[src/rtl/right_shifter_seq.sv]
// Multi-cycle right shifter (logical / arithmetic / rotate), one bit per clock,
// driven by a START/BUSY/DONE handshake from the ALU control.
module right_shifter_seq (
    input  logic       CLK,
    input  logic       RESET,
    input  logic       START,
    input  logic [7:0] VALUE,
    input  logic [7:0] AMOUNT,
    input  logic [1:0] SHIFT_TYPE,
    output logic       BUSY,
    output logic       DONE,
    output logic [7:0] RESULT,
    output logic       ZERO,
    output logic [1:0] state_dbg
);

    // Handshake: START is a request taken only in IDLE (treat BUSY|DONE as
    // "not ready"); DONE is a one-cycle valid for RESULT/ZERO, which then hold.
    typedef enum logic [1:0] {
        IDLE   = 2'd0,
        SHIFT  = 2'd1,
        FINISH = 2'd2
    } state_t;

    state_t      state;
    logic [7:0]  sr;
    logic [3:0]  cnt;
    logic [1:0]  mode;
    logic [3:0]  eff_n;
    logic [7:0]  shifted;

    assign state_dbg = state;

    // Rotate wraps modulo 8; the other modes saturate at 8 since every bit is gone.
    always_comb begin
        eff_n = 4'd0;
        if (SHIFT_TYPE == 2'b10)
            eff_n = {1'b0, AMOUNT[2:0]};
        else if (AMOUNT >= 8'd8)
            eff_n = 4'd8;
        else
            eff_n = AMOUNT[3:0];
    end

    always_comb begin
        shifted = {1'b0, sr[7:1]};
        case (mode)
            2'b01:   shifted = {sr[7], sr[7:1]};
            2'b10:   shifted = {sr[0], sr[7:1]};
            default: shifted = {1'b0, sr[7:1]};
        endcase
    end

    always_ff @(posedge CLK) begin
        if (!RESET) begin
            state  <= IDLE;
            sr     <= 8'h00;
            cnt    <= 4'd0;
            mode   <= 2'b00;
            BUSY   <= 1'b0;
            DONE   <= 1'b0;
            RESULT <= 8'h00;
            ZERO   <= 1'b1;
        end else begin
            case (state)
                IDLE: begin
                    DONE <= 1'b0;
                    if (START) begin
                        sr   <= VALUE;
                        mode <= SHIFT_TYPE;
                        cnt  <= eff_n;
                        if (eff_n != 4'd0) begin
                            state <= SHIFT;
                            BUSY  <= 1'b1;
                        end else begin
                            state  <= FINISH;
                            DONE   <= 1'b1;
                            RESULT <= VALUE;
                            ZERO   <= (VALUE == 8'h00);
                        end
                    end
                end
                SHIFT: begin
                    sr  <= shifted;
                    cnt <= cnt - 4'd1;
                    if (cnt == 4'd1) begin
                        state  <= FINISH;
                        BUSY   <= 1'b0;
                        DONE   <= 1'b1;
                        RESULT <= shifted;
                        ZERO   <= (shifted == 8'h00);
                    end
                end
                FINISH: begin
                    state <= IDLE;
                    DONE  <= 1'b0;
                end
                default: begin
                    state <= IDLE;
                    BUSY  <= 1'b0;
                    DONE  <= 1'b0;
                end
            endcase
        end
    end

endmodule

[config.mk]
export PLATFORM = ihp-sg13g2
export DESIGN_NAME = right_shifter_seq
export DESIGN_NICKNAME = d
export VERILOG_FILES = /design/src/rtl/right_shifter_seq.sv
export SDC_FILE = /design/constraint.sdc
export NUM_CORES = 1
export LEC_CHECK = 0
export BUFFER_PORTS_ARGS = -buffer_cell sg13g2_buf_2
export CORE_MARGIN = 24
export CORE_UTILIZATION = 40
export CTS_BUF_LIST = sg13g2_buf_8 sg13g2_buf_16
export DETAILED_ROUTE_END_ITERATION = 10
export PLACE_DENSITY = 0.59
export SETUP_SLACK_MARGIN = 0.3
export SLEW_MARGIN = 5
export SYNTH_ARGS = -nofsm -noshare
export SYNTH_HDL_FRONTEND = slang
export SYNTH_SLANG_ARGS = --single-unit
[constraint.sdc]
create_clock -name CLK -period 3.2 [get_ports CLK]
set_clock_uncertainty 0.1 [all_clocks]
set_input_delay 0.64 -clock CLK [delete_from_list [all_inputs] [get_ports CLK]]
set_output_delay 0.64 -clock CLK [all_outputs]
set_load 0.01 [all_outputs]
[ihp-sg13g2_excerpts/config.mk]
# Excerpt of ihp-sg13g2/config.mk
# A value set with ?= is a default, which the design's own settings replace.
export DONT_USE_CELLS += \
sg13g2_lgcp_1 \
sg13g2_sighold \
sg13g2_slgcp_1 \
sg13g2_dfrbp_2
export IO_PLACER_V ?= Metal2
export IO_PLACER_H ?= Metal3
export CORE_MARGIN ?= 17.5
export PLACE_DENSITY ?= 0.65
export MIN_ROUTING_LAYER    ?= Metal2
export MAX_ROUTING_LAYER    ?= Metal5
[ihp-sg13g2_excerpts/tech.lef]
# Excerpt of ihp-sg13g2/lef/sg13g2_tech.lef
LAYER Metal1
  TYPE ROUTING ;
  DIRECTION HORIZONTAL ;
  PITCH 0.42 ;
  WIDTH 0.16 ;
END Metal1
LAYER Metal2
  TYPE ROUTING ;
  DIRECTION VERTICAL ;
  PITCH 0.48 ;
  WIDTH 0.20 ;
END Metal2
LAYER Metal3
  TYPE ROUTING ;
  DIRECTION HORIZONTAL ;
  PITCH 0.42 ;
  WIDTH 0.20 ;
END Metal3
LAYER Metal4
  TYPE ROUTING ;
  DIRECTION VERTICAL ;
  PITCH 0.48 ;
  WIDTH 0.20 ;
END Metal4
LAYER Metal5
  TYPE ROUTING ;
  DIRECTION HORIZONTAL ;
  PITCH 0.42 ;
  WIDTH 0.20 ;
END Metal5
# Excerpt of ihp-sg13g2/lef/sg13g2_stdcell.lef
SITE CoreSite
  CLASS CORE ;
  SIZE 0.48 BY 3.78 ;
END CoreSite
[ihp-sg13g2_excerpts/setRC.tcl]
# Excerpt of ihp-sg13g2/setRC.tcl
# kohm/um and pF/um, for estimates until the routed wires are extracted.
set_layer_rc -layer Metal2 -resistance 2.53519E-03 -capacitance 1.69121E-04
set_layer_rc -layer Metal3 -resistance 1.54329E-03 -capacitance 1.82832E-04
set_layer_rc -layer Metal4 -resistance 6.31424E-04 -capacitance 1.66454E-04
set_layer_rc -layer Metal5 -resistance 6.84051E-04 -capacitance 8.57431E-05
set_wire_rc -signal -resistance 2.07259E-03 -capacitance 1.73072E-04
set_wire_rc -clock -resistance 2.48603E-03 -capacitance 1.44812E-04
[ihp-sg13g2_excerpts/cells.lib]
/* Parts of the Liberty data used for synthesis and timing (excerpt, values as in the source).
   Cells: for some kinds of gate, the type with the most total area after synthesis of the first
   run. It also covers part of the worst setup path after layout of the first run. Some of that
   path's arcs have their delay table, with only the index points near the path's slews and loads.
   Where several tables fit an arc's edges, the slowest sets its delay; tables that set no delay on
   this path are left out. Other cells, attributes and tables are omitted. */
/* ihp-sg13g2/lib/sg13g2_stdcell_typ_1p20V_25C.lib */
library (sg13g2_stdcell_typ_1p20V_25C) {
  delay_model : table_lookup;
  capacitive_load_unit (1,pf);
  leakage_power_unit : "1pW";
  time_unit : "1ns";
  voltage_unit : "1V";
  input_threshold_pct_fall : 50;
  input_threshold_pct_rise : 50;
  nom_temperature : 25;
  nom_voltage : 1.2;
  output_threshold_pct_fall : 50;
  output_threshold_pct_rise : 50;
  slew_lower_threshold_pct_fall : 20;
  slew_lower_threshold_pct_rise : 20;
  slew_upper_threshold_pct_fall : 80;
  slew_upper_threshold_pct_rise : 80;
  operating_conditions (sg13g2_stdcell_typ_1p20V_25C) {
    process : 1;
    temperature : 25;
    voltage : 1.2;
  }
  lu_table_template (TIMING_DELAY_7x7ds1) {
    variable_1 : input_net_transition;
    variable_2 : total_output_net_capacitance;
  }
  cell (sg13g2_a21o_2) {
    area : 14.5152;
    pin (X) {
      direction : "output";
      function : "((A1*A2)+B1)";
      timing () {
        related_pin : "A2";
        timing_sense : positive_unate;
        timing_type : combinational;
        when : "!B1";
        cell_rise (TIMING_DELAY_7x7ds1) {
          index_1 ("0.0966, 0.174");
          index_2 ("0.001, 0.0468");
          values ( \
            "0.124156, 0.202096", \
            "0.149722, 0.229063" \
          );
        }
      }
    }
    pin (A1) {
      direction : "input";
      capacitance : 0.00289873;
    }
    pin (A2) {
      direction : "input";
      capacitance : 0.00289238;
    }
    pin (B1) {
      direction : "input";
      capacitance : 0.00274853;
    }
  }
  cell (sg13g2_a21oi_1) {
    area : 9.072;
    cell_leakage_power : 114.477;
    pin (Y) {
      direction : "output";
      function : "!((A1*A2)+B1)";
    }
    pin (A1) {
      direction : "input";
      capacitance : 0.00301392;
    }
    pin (A2) {
      direction : "input";
      capacitance : 0.00304949;
    }
    pin (B1) {
      direction : "input";
      capacitance : 0.00287829;
    }
  }
  cell (sg13g2_buf_2) {
    area : 9.072;
    pin (X) {
      direction : "output";
      function : "A";
      timing () {
        related_pin : "A";
        timing_sense : positive_unate;
        timing_type : combinational;
        cell_fall (TIMING_DELAY_7x7ds1) {
          index_1 ("0.0186, 0.0966");
          index_2 ("0.001, 0.0468, 0.078");
          values ( \
            "0.0610477, 0.122568, 0.157706", \
            "0.0973287, 0.160149, 0.195372" \
          );
        }
      }
    }
    pin (A) {
      direction : "input";
      capacitance : 0.00261926;
    }
  }
  cell (sg13g2_dfrbpq_1) {
    area : 48.9888;
    cell_leakage_power : 510.516;
    pin (Q) {
      direction : "output";
      function : "IQ";
    }
    pin (CLK) {
      direction : "input";
      capacitance : 0.00276968;
    }
    pin (D) {
      direction : "input";
      capacitance : 0.00141962;
    }
    pin (RESET_B) {
      direction : "input";
      capacitance : 0.00508666;
    }
    ff (IQ,IQN) {
      clear : "RESET_B'";
      clocked_on : "CLK";
      next_state : "D";
    }
  }
  cell (sg13g2_mux2_1) {
    area : 18.144;
    cell_leakage_power : 246.339;
    pin (X) {
      direction : "output";
      function : "(!S*A0)+(S*A1)";
    }
    pin (A0) {
      direction : "input";
      capacitance : 0.00278055;
    }
    pin (A1) {
      direction : "input";
      capacitance : 0.00288461;
    }
    pin (S) {
      direction : "input";
      capacitance : 0.00505031;
    }
  }
  cell (sg13g2_nor3_2) {
    area : 16.3296;
    cell_leakage_power : 185.71;
    pin (Y) {
      direction : "output";
      function : "!(A+B+C)";
      timing () {
        related_pin : "C";
        timing_sense : negative_unate;
        timing_type : combinational;
        cell_fall (TIMING_DELAY_7x7ds1) {
          index_1 ("0.0186, 0.0966, 0.174");
          index_2 ("0.001, 0.0468");
          values ( \
            "0.0219158, 0.0750388", \
            "0.0433905, 0.121461", \
            "0.0543906, 0.156197" \
          );
        }
      }
    }
    pin (A) {
      direction : "input";
      capacitance : 0.00575969;
    }
    pin (B) {
      direction : "input";
      capacitance : 0.0057518;
    }
    pin (C) {
      direction : "input";
      capacitance : 0.00557185;
    }
  }
  cell (sg13g2_nor4_2) {
    area : 21.7728;
    pin (Y) {
      direction : "output";
      function : "!(A+B+C+D)";
      timing () {
        related_pin : "A";
        timing_sense : negative_unate;
        timing_type : combinational;
        cell_rise (TIMING_DELAY_7x7ds1) {
          index_1 ("0.0186, 0.0966, 0.174");
          index_2 ("0.001, 0.0468");
          values ( \
            "0.111204, 0.386114", \
            "0.13666, 0.41212", \
            "0.153314, 0.431654" \
          );
        }
      }
    }
    pin (A) {
      direction : "input";
      capacitance : 0.00575888;
    }
    pin (B) {
      direction : "input";
      capacitance : 0.00571716;
    }
    pin (C) {
      direction : "input";
      capacitance : 0.00567206;
    }
    pin (D) {
      direction : "input";
      capacitance : 0.00553397;
    }
  }
}
=== Cells and area after synthesis of the first run, for the excerpt's cell types ===
{| class="wikitable"
|+ Instances and area
! library cell !! count !! area (µm²)
|-
| dfrbpq_1 || 27 || 1322.7
|-
| nor3_2 || 17 || 277.6
|-
| a21oi_1 || 26 || 235.9
|-
| mux2_1 || 9 || 163.3
|-
| a21o_2 || 2 || 29.0
|-
| nor4_2 || 1 || 21.8
|-
| buf_2 || 1 || 9.1
|-
| other types (22) || 80 || 752.9
|-
| total || 163 || 2812.2
|}

=== Slew, load and delay along the final worst setup path of the first run ===
With extracted wires. A load is pins plus wire; the timer also models wire resistance, so a delay can differ from the table's value at that load.

* Path type: input -> register
* Arrival at the input port: 0.6400 ns

{| class="wikitable"
|+ Arcs
! library cell !! pins !! edge in and out !! input wire delay (ns) !! slew at the input (ns) !! fanout !! load capacitance (pF) !! arc delay (ns)
|-
| buf_2 || A -> X || fall -> fall || 0.0001 || 0.0001 || 1 || 0.0081 || 0.0619
|-
| nor4_2 || A -> Y || fall -> rise || 0.0001 || 0.0247 || 2 || 0.0076 || 0.1526
|-
| a21o_2 || A2 -> X || rise -> rise || 0.0001 || 0.1228 || 5 || 0.0250 || 0.1737
|-
| a21oi_2 || A1 -> Y || rise -> fall || 0.0004 || 0.0667 || 4 || 0.0183 || 0.0934
|-
| buf_1 || A -> X || fall -> fall || 0.0002 || 0.0868 || 8 || 0.0556 || 0.2093
|-
| nor3_2 || A -> Y || fall -> rise || 0.0005 || 0.1762 || 1 || 0.0094 || 0.1492
|-
| nor3_2 || C -> Y || rise -> fall || 0.0001 || 0.1066 || 1 || 0.0024 || 0.0472
|}

* Arrival: 1.5289 ns
* Data required time: 3.1197 ns
* Path slack: 1.5908 ns

==> impl_metrics.json, run 1 <==
{
  "outcome": "finished clean",
  "worstSetupEndpoint": "RESULT[6]",
  "drt_wl_total_mm": 5.79,
  "clkSinkCount": 27,
  "peakVddDrop_mv": 2.33,
  "r2r-end": "RESULT[6]",
  "postLayoutCoreUtil_pct": 50.7,
  "cts_resized": 0,
  "dpl.hpwl_mm": 4.71,
  "taps": 0,
  "nNetsFinal": 248,
  "cellPowerDensity_mw_per_mm2": 263,
  "synth_seq_cells": 27,
  "multiInputGateArea_mm2": 0.00134,
  "fin_crit_ns": 1.61,
  "fillers": 410,
  "drc": 0,
  "worstMarginPinSlew_ns": 0.227,
  "grt_remaining_overflow": 0,
  "slew_viol_final": 0,
  "synth_comb_area_leader": "simple AND/OR/NAND/NOR gates",
  "routedWlPerCell_um": 25.6,
  "io_buffers": 33,
  "viasPerCell": 5.90,
  "grt_max_degree": 9,
  "ys_types": 29,
  "relSlewSlack_pct": 91.0,
  "yosysWarnings": 1,
  "fin_tns_setup_ns": 0,
  "drive_gt1_share_pct": 27.9,
  "cap_violations": 0,
  "cts.clk_slew.worst_paths_ns": 0.03,
  "grt_pass1_wl_mm": 8.99,
  "grt_pass1_vias": 1367,
  "die_x_um": 132,
  "num_antenna_cells": 0,
  "finalWorstSetupSlack_ns": 1.59,
  "area_growth_pct": 19.4,
  "period_share_pct": 50.3,
  "detailedRoute.firstPassIterationCount": 4,
  "clockBufferDepth": 2,
  "die_h_um": 132,
  "place_congestion": 0.523,
  "via_count": 1333,
  "antenna_found_initial": 0,
  "crit_start": "AMOUNT[6]",
  "die_area_mm2": 0.0174,
  "clockRootBuffer": "buf_8",
  "crit_required_ns": 3.12,
  "syn_area_mm2": 0.00281,
  "synth_compound_area_share_pct": 14.9,
  "cts_hold_buf": 0,
  "muxShareOfSynthArea_pct": 5.81,
  "synth-simple-area-share_pct": 27.1,
  "min_path_type": "flip-flop to flip-flop",
  "cts_tree": "built",
  "start_util_pct": 42.4,
  "r2r-start": "state_dbg[0]",
  "reg2reg_setup_slack_ns": 1.85,
  "row_count": 21,
  "first_iter_violations": 79,
  "ff_latch_area_mm2": 0.00132,
  "cp-end-kind": "flip-flop",
  "cp-start-kind": "primary input",
  "clk_latency_ns": 0.14,
  "p_leak_uw": 0.215,
  "rsz0062_at_grt": "false",
  "pre_cts_slack_ns": 1.45,
  "hold_viol_final": 0,
  "coreArea_mm2": 0.00663,
  "avgSynthCellArea_um2": 17.3,
  "cts_made_buffers": 5,
  "timing.hold.ws_ns": 0.195,
  "worst-endpoint-arrival_ns": 1.53,
  "synth_seq_area_share_pct": 47.0,
  "crit_type": "primary input to flip-flop",
  "fmax_mhz": 621,
  "crit_fanout": 8,
  "synthXorXnorAreaFrac_pct": 0,
  "cts_setup_buffers": 0,
  "htreeDepth": 2,
  "syn_inst": 163,
  "io_pins": 34,
  "drv_fanout": 0,
  "reg2reg_depth": 6,
  "ant_nets": 0,
  "setup_viol": 0,
  "grt_usage_pct": 4.64
}
-- Yosys cell counts --
| master | instances | area share, % |
|---|---|---|
| a22oi_1 | 3 | 1.2 |
| buf_8 | 3 | 2.5 |
| nor3_2 | 17 | 9.9 |
| nand4_1 | 1 | 0.39 |
| tiehi | 1 | 0.26 |
| buf_1 | 5 | 1.3 |
| and2_1 | 4 | 1.3 |
| nor2_2 | 1 | 0.39 |
| dfrbpq_1 | 27 | 47 |
| a21oi_1 | 26 | 8.4 |
| nand3_1 | 4 | 1.3 |
| a21oi_2 | 3 | 1.5 |
| nor2_1 | 8 | 2.1 |
| nor4_1 | 4 | 1.5 |
| nand2b_1 | 3 | 0.97 |
| or4_1 | 1 | 0.52 |
| nand3b_1 | 2 | 0.90 |
| nor2b_1 | 2 | 0.65 |
| nor4_2 | 1 | 0.77 |
| buf_2 | 1 | 0.32 |
| a221oi_1 | 1 | 0.52 |
| a21o_2 | 2 | 1.0 |
| nor3_1 | 3 | 0.97 |
| inv_1 | 4 | 0.77 |
| nand2b_2 | 1 | 0.52 |
| mux2_1 | 9 | 5.8 |
| o21ai_1 | 7 | 2.3 |
| nand2_1 | 18 | 4.6 |
| or2_1 | 1 | 0.32 |
-- area by class of cell --
cell class | count | area share [%]
multi-input cells | 122 | 40.0
inverters | 4 | 0.648
repair buffers | 40 | 10.4
clock buffers | 5 | 3.51
clock inverters | 1 | 0.162
tie cells | 27 | 5.83
flip-flops and latches | 27 | 39.4
-- routing by layer --
metal,GRT usage [%],vias to the layer above,routed length [um],share of wire [%]
Metal1,-,702,-,-
Metal3,7.83,33,2680,46
Metal4,0,3,207,3.6
Metal5,0,-,19,0.33
Metal2,11.1,595,2880,50
-- critical path, cell delays in order --
cell	delay [ns]
buf_2	0.06
nor4_2	0.15
a21o_2	0.17
a21oi_2	0.09
buf_1	0.21
nor3_2	0.15
nor3_2	0.05
-- cell usage in the layout, fill, tap and decap left out --
cell type / Yosys / final
buf_2: 1 / 33
dfrbpq_1: 27 / 27
tiehi: 1 / 27
a21oi_1: 26 / 26
nand2_1: 18 / 18
nor3_2: 17 / 17
mux2_1: 9 / 9
nor2_1: 8 / 8
o21ai_1: 7 / 7
buf_1: 5 / 7
inv_1: 4 / 5
buf_8: 3 / 5
and2_1: 4 / 4
nand3_1: 4 / 4
nor4_1: 4 / 4
a21oi_2: 3 / 3
nand2b_1: 3 / 3
nor3_1: 3 / 3
a22oi_1: 3 / 3
nor2b_1: 2 / 2
a21o_2: 2 / 2
nand3b_1: 2 / 2
nor4_2: 1 / 1
nand2b_2: 1 / 1
or2_1: 1 / 1
nor2_2: 1 / 1
a221oi_1: 1 / 1
or4_1: 1 / 1
nand4_1: 1 / 1
-- power breakdown --
part	switching (uW)	total (uW)	internal, uW
combinational	93.6	162	68.6
sequential	20.5	526	506
clock	79.7	196	116
-- worst min path at each step --
stage	from	endpoint	slack [ns]	depth (start not counted)
3_5_place_dp	RESULT[7]	RESULT[7]	0.19	2
3_3_place_gp	RESULT[0]	RESULT[0]	0.19	2
6_report	RESULT[7]	RESULT[7]	0.19	2
5_1_grt	RESULT[0]	RESULT[0]	0.21	2
2_1_floorplan	sr[0]	sr[0]	0.18	2
4_1_cts	RESULT[7]	RESULT[7]	0.20	2
-- state kept, by name, summed over array words and instances, names as in the netlist --
signal,count
RESULT,8
sr,8
cnt,4
mode,2
state_dbg,2
BUSY,1
DONE,1
ZERO,1
-- per-stage QoR --
step | instances | area, um^2 | power [uW]
6_report | 226 | 3360 | 885
5_1_grt | 226 | 3360 | 927
4_1_cts | 226 | 3360 | 893
3_5_place_dp | 220 | 3240 | 693
3_3_place_gp | 220 | 3240 | 689
2_1_floorplan | 189 | 3000 | 652
-- kinds of logic (layout without fill, tap and decap cells) --
logic type | Yosys count | count (layout)
AND/OR/NAND/NOR | 71 | 71
multiplexers | 9 | 9
buffers and inverters | 13 | 50
flip-flops | 27 | 27
other | 1 | 27
AO/OA/AOI/OAI | 42 | 42
(Power assumes the default switching activity.)
==> run 2, diff against run 1 <==
Clock period 3.2 ns to 1.5 ns, I/O delays scaled along.
==> run 2 against run 1 <==
Sequential cell count did not move. Critical path depth unchanged. Hold slack better by 0.0013 ns. Via count rose by 4.2%. Sequential power rose by 110%. Critical endpoint is now ZERO. Setup slack worse by 1.2 ns. Die area is the same. Wire length up 0.80%. Register-to-register slack got worse by 1.5 ns.
==> impl_metrics.json, run 2 (same netlist as run 1, synthesis figures left out) <==
{
  "outcome": "finished clean",
  "first_iter_violations": 67,
  "dpl.hpwl_mm": 4.71,
  "peakVddDrop_mv": 3.19,
  "cp-end-kind": "flip-flop",
  "place_congestion": 0.524,
  "power_uw": 1930,
  "reg.largest.list": "RESULT (8), sr (8), cnt (4)",
  "rsz0062_at_grt": "false",
  "worstMarginPinSlew_ns": 0.200,
  "period_share_pct": 77.2,
  "swShare_pct": 21.9,
  "clockBufferDepth": 2,
  "drive_gt1_share_pct": 30.5,
  "slew_viol_final": 0,
  "row_count": 21,
  "r2r-start": "cnt[2]",
  "area_growth_pct": 24.6,
  "grtUsagemetal3_pct": 7.73,
  "hold_viol_final": 0,
  "top_usage_layer": "Metal2",
  "die_x_um": 132,
  "fin_tns_setup_ns": 0,
  "min-delay-start": "RESULT[0]",
  "detailedRoute.firstPassIterationCount": 4,
  "grt_remaining_overflow": 0,
  "relSlewSlack_pct": 92.0,
  "final_cell_mix": "buf_2 (36), tiehi (27), a21oi_1 (26), dfrbpq_1 (25), nand2_1 (18)",
  "io_buffers": 33,
  "crit_required_ns": 1.42,
  "power_frac_seq_pct": 58.1,
  "num_antenna_cells": 0,
  "drv_fanout": 0,
  "final_common_cell": "buf_2",
  "viasPerCell": 5.81,
  "cts_hold_buf": 0,
  "grt_pass1_wl_mm": 9.35,
  "cp-start-kind": "primary input",
  "p_comb_share_pct": 20.3,
  "cts_made_buffers": 5,
  "io_pins": 34,
  "cts.clk_slew.worst_paths_ns": 0.03,
  "grt_pass1_vias": 1474,
  "grt_use_metal2_pct": 11.5,
  "clk_latency_ns": 0.15,
  "taps": 0,
  "p_switching_uw": 424,
  "die_area_mm2": 0.0174,
  "p_leak_uw": 0.206,
  "ant_nets": 0,
  "worst_path_max_delay_cell": "a21o_2",
  "crit_start": "AMOUNT[6]",
  "postLayoutCoreUtil_pct": 52.9,
  "intPower_uw": 1510,
  "coreArea_mm2": 0.00663,
  "nNetsFinal": 261,
  "grt_use_metal4_pct": 0,
  "drc": 0,
  "cellPowerDensity_mw_per_mm2": 551,
  "via_count": 1389,
  "die_h_um": 132,
  "drt_wl_total_mm": 5.83,
  "htreeDepth": 2,
  "crit_type": "primary input to flip-flop",
  "fillers": 407,
  "min_path_type": "flip-flop to flip-flop",
  "clockRootBuffer": "buf_8",
  "p_clk_share_pct": 21.6,
  "fin_crit_ns": 1.16,
  "cts_tree": "built",
  "routedWlPerCell_um": 24.4,
  "path_cells": "buf_2, nor4_2, a21o_2, a21oi_2, buf_4, nor3_2, o21ai_1",
  "clkSinkCount": 27,
  "crit_fanout": 8,
  "slowest_delay_ns": 0.17,
  "start_util_pct": 42.4,
  "fmax_mhz": 864,
  "setup_viol": 0,
  "worst-endpoint-arrival_ns": 1.08,
  "grt_usage_pct": 4.71,
  "antenna_found_initial": 0,
  "cap_violations": 0,
  "grt_max_degree": 9
}
[run 2: timing repair]
action	in CTS	in global routing
endpoints found under the setup margin	18	11
gates resized for setup	3	7
pin swaps	0	3
setup buffers	4	6
[run 2: metrics by stage]
step	std cells	hold WS (ns)	area (um^2)	setup slack, ns
after global routing	239	0.213	3510	0.301
after global placement	223	0.185	3260	0.172
after floorplan	189	0.178	3000	0.344
final	239	0.196	3510	0.342
after CTS	233	0.201	3420	0.304
after detailed placement	223	0.193	3260	0.150
[run 2: routing by layer]
| metal | wire length (um) | part of all wire (%) |
|---|---|---|
| Metal3 | 2680 | 46 |
| Metal4 | 121 | 2.1 |
| Metal2 | 3030 | 52 |
| Metal5 | 0 | 0 |
[run 2: final timing paths]
kind	to	slack [ns]	cells past startpoint
setup / recovery	ZERO	0.34	7
hold / removal	RESULT[0]	0.20	2
setup reg to reg	RESULT[7]	0.35	6
hold reg to reg	RESULT[0]	0.20	2
[run 2: layout make-up]
class / instances / area [um^2] / share of cell area [%]
timing repair buffer: 53 / 488 / 13.9
clock inverter: 1 / 5.44 / 0.155
tie: 27 / 196 / 5.59
multi-input combinational: 122 / 1350 / 38.5
clock buffer: 5 / 118 / 3.36
inverter: 4 / 21.8 / 0.621
sequential: 27 / 1330 / 37.8
[run 2: power by group through the flow]
stage                     sequential [uW]  clock, uW  combinational, uW
after floorplan                      1130          0                264
after global placement               1130          0                346
after detailed placement             1130          0                354
after CTS                            1120        427                364
after global routing                 1130        455                433
final                                1120        418                392
[run 2: worst max-delay path: cells and delay by family]
family,cells,cell delay [ns]
buffers and inverters,2,0.19
and+or+nand+nor,2,0.25
AOI/OAI and AO/OA,3,0.33
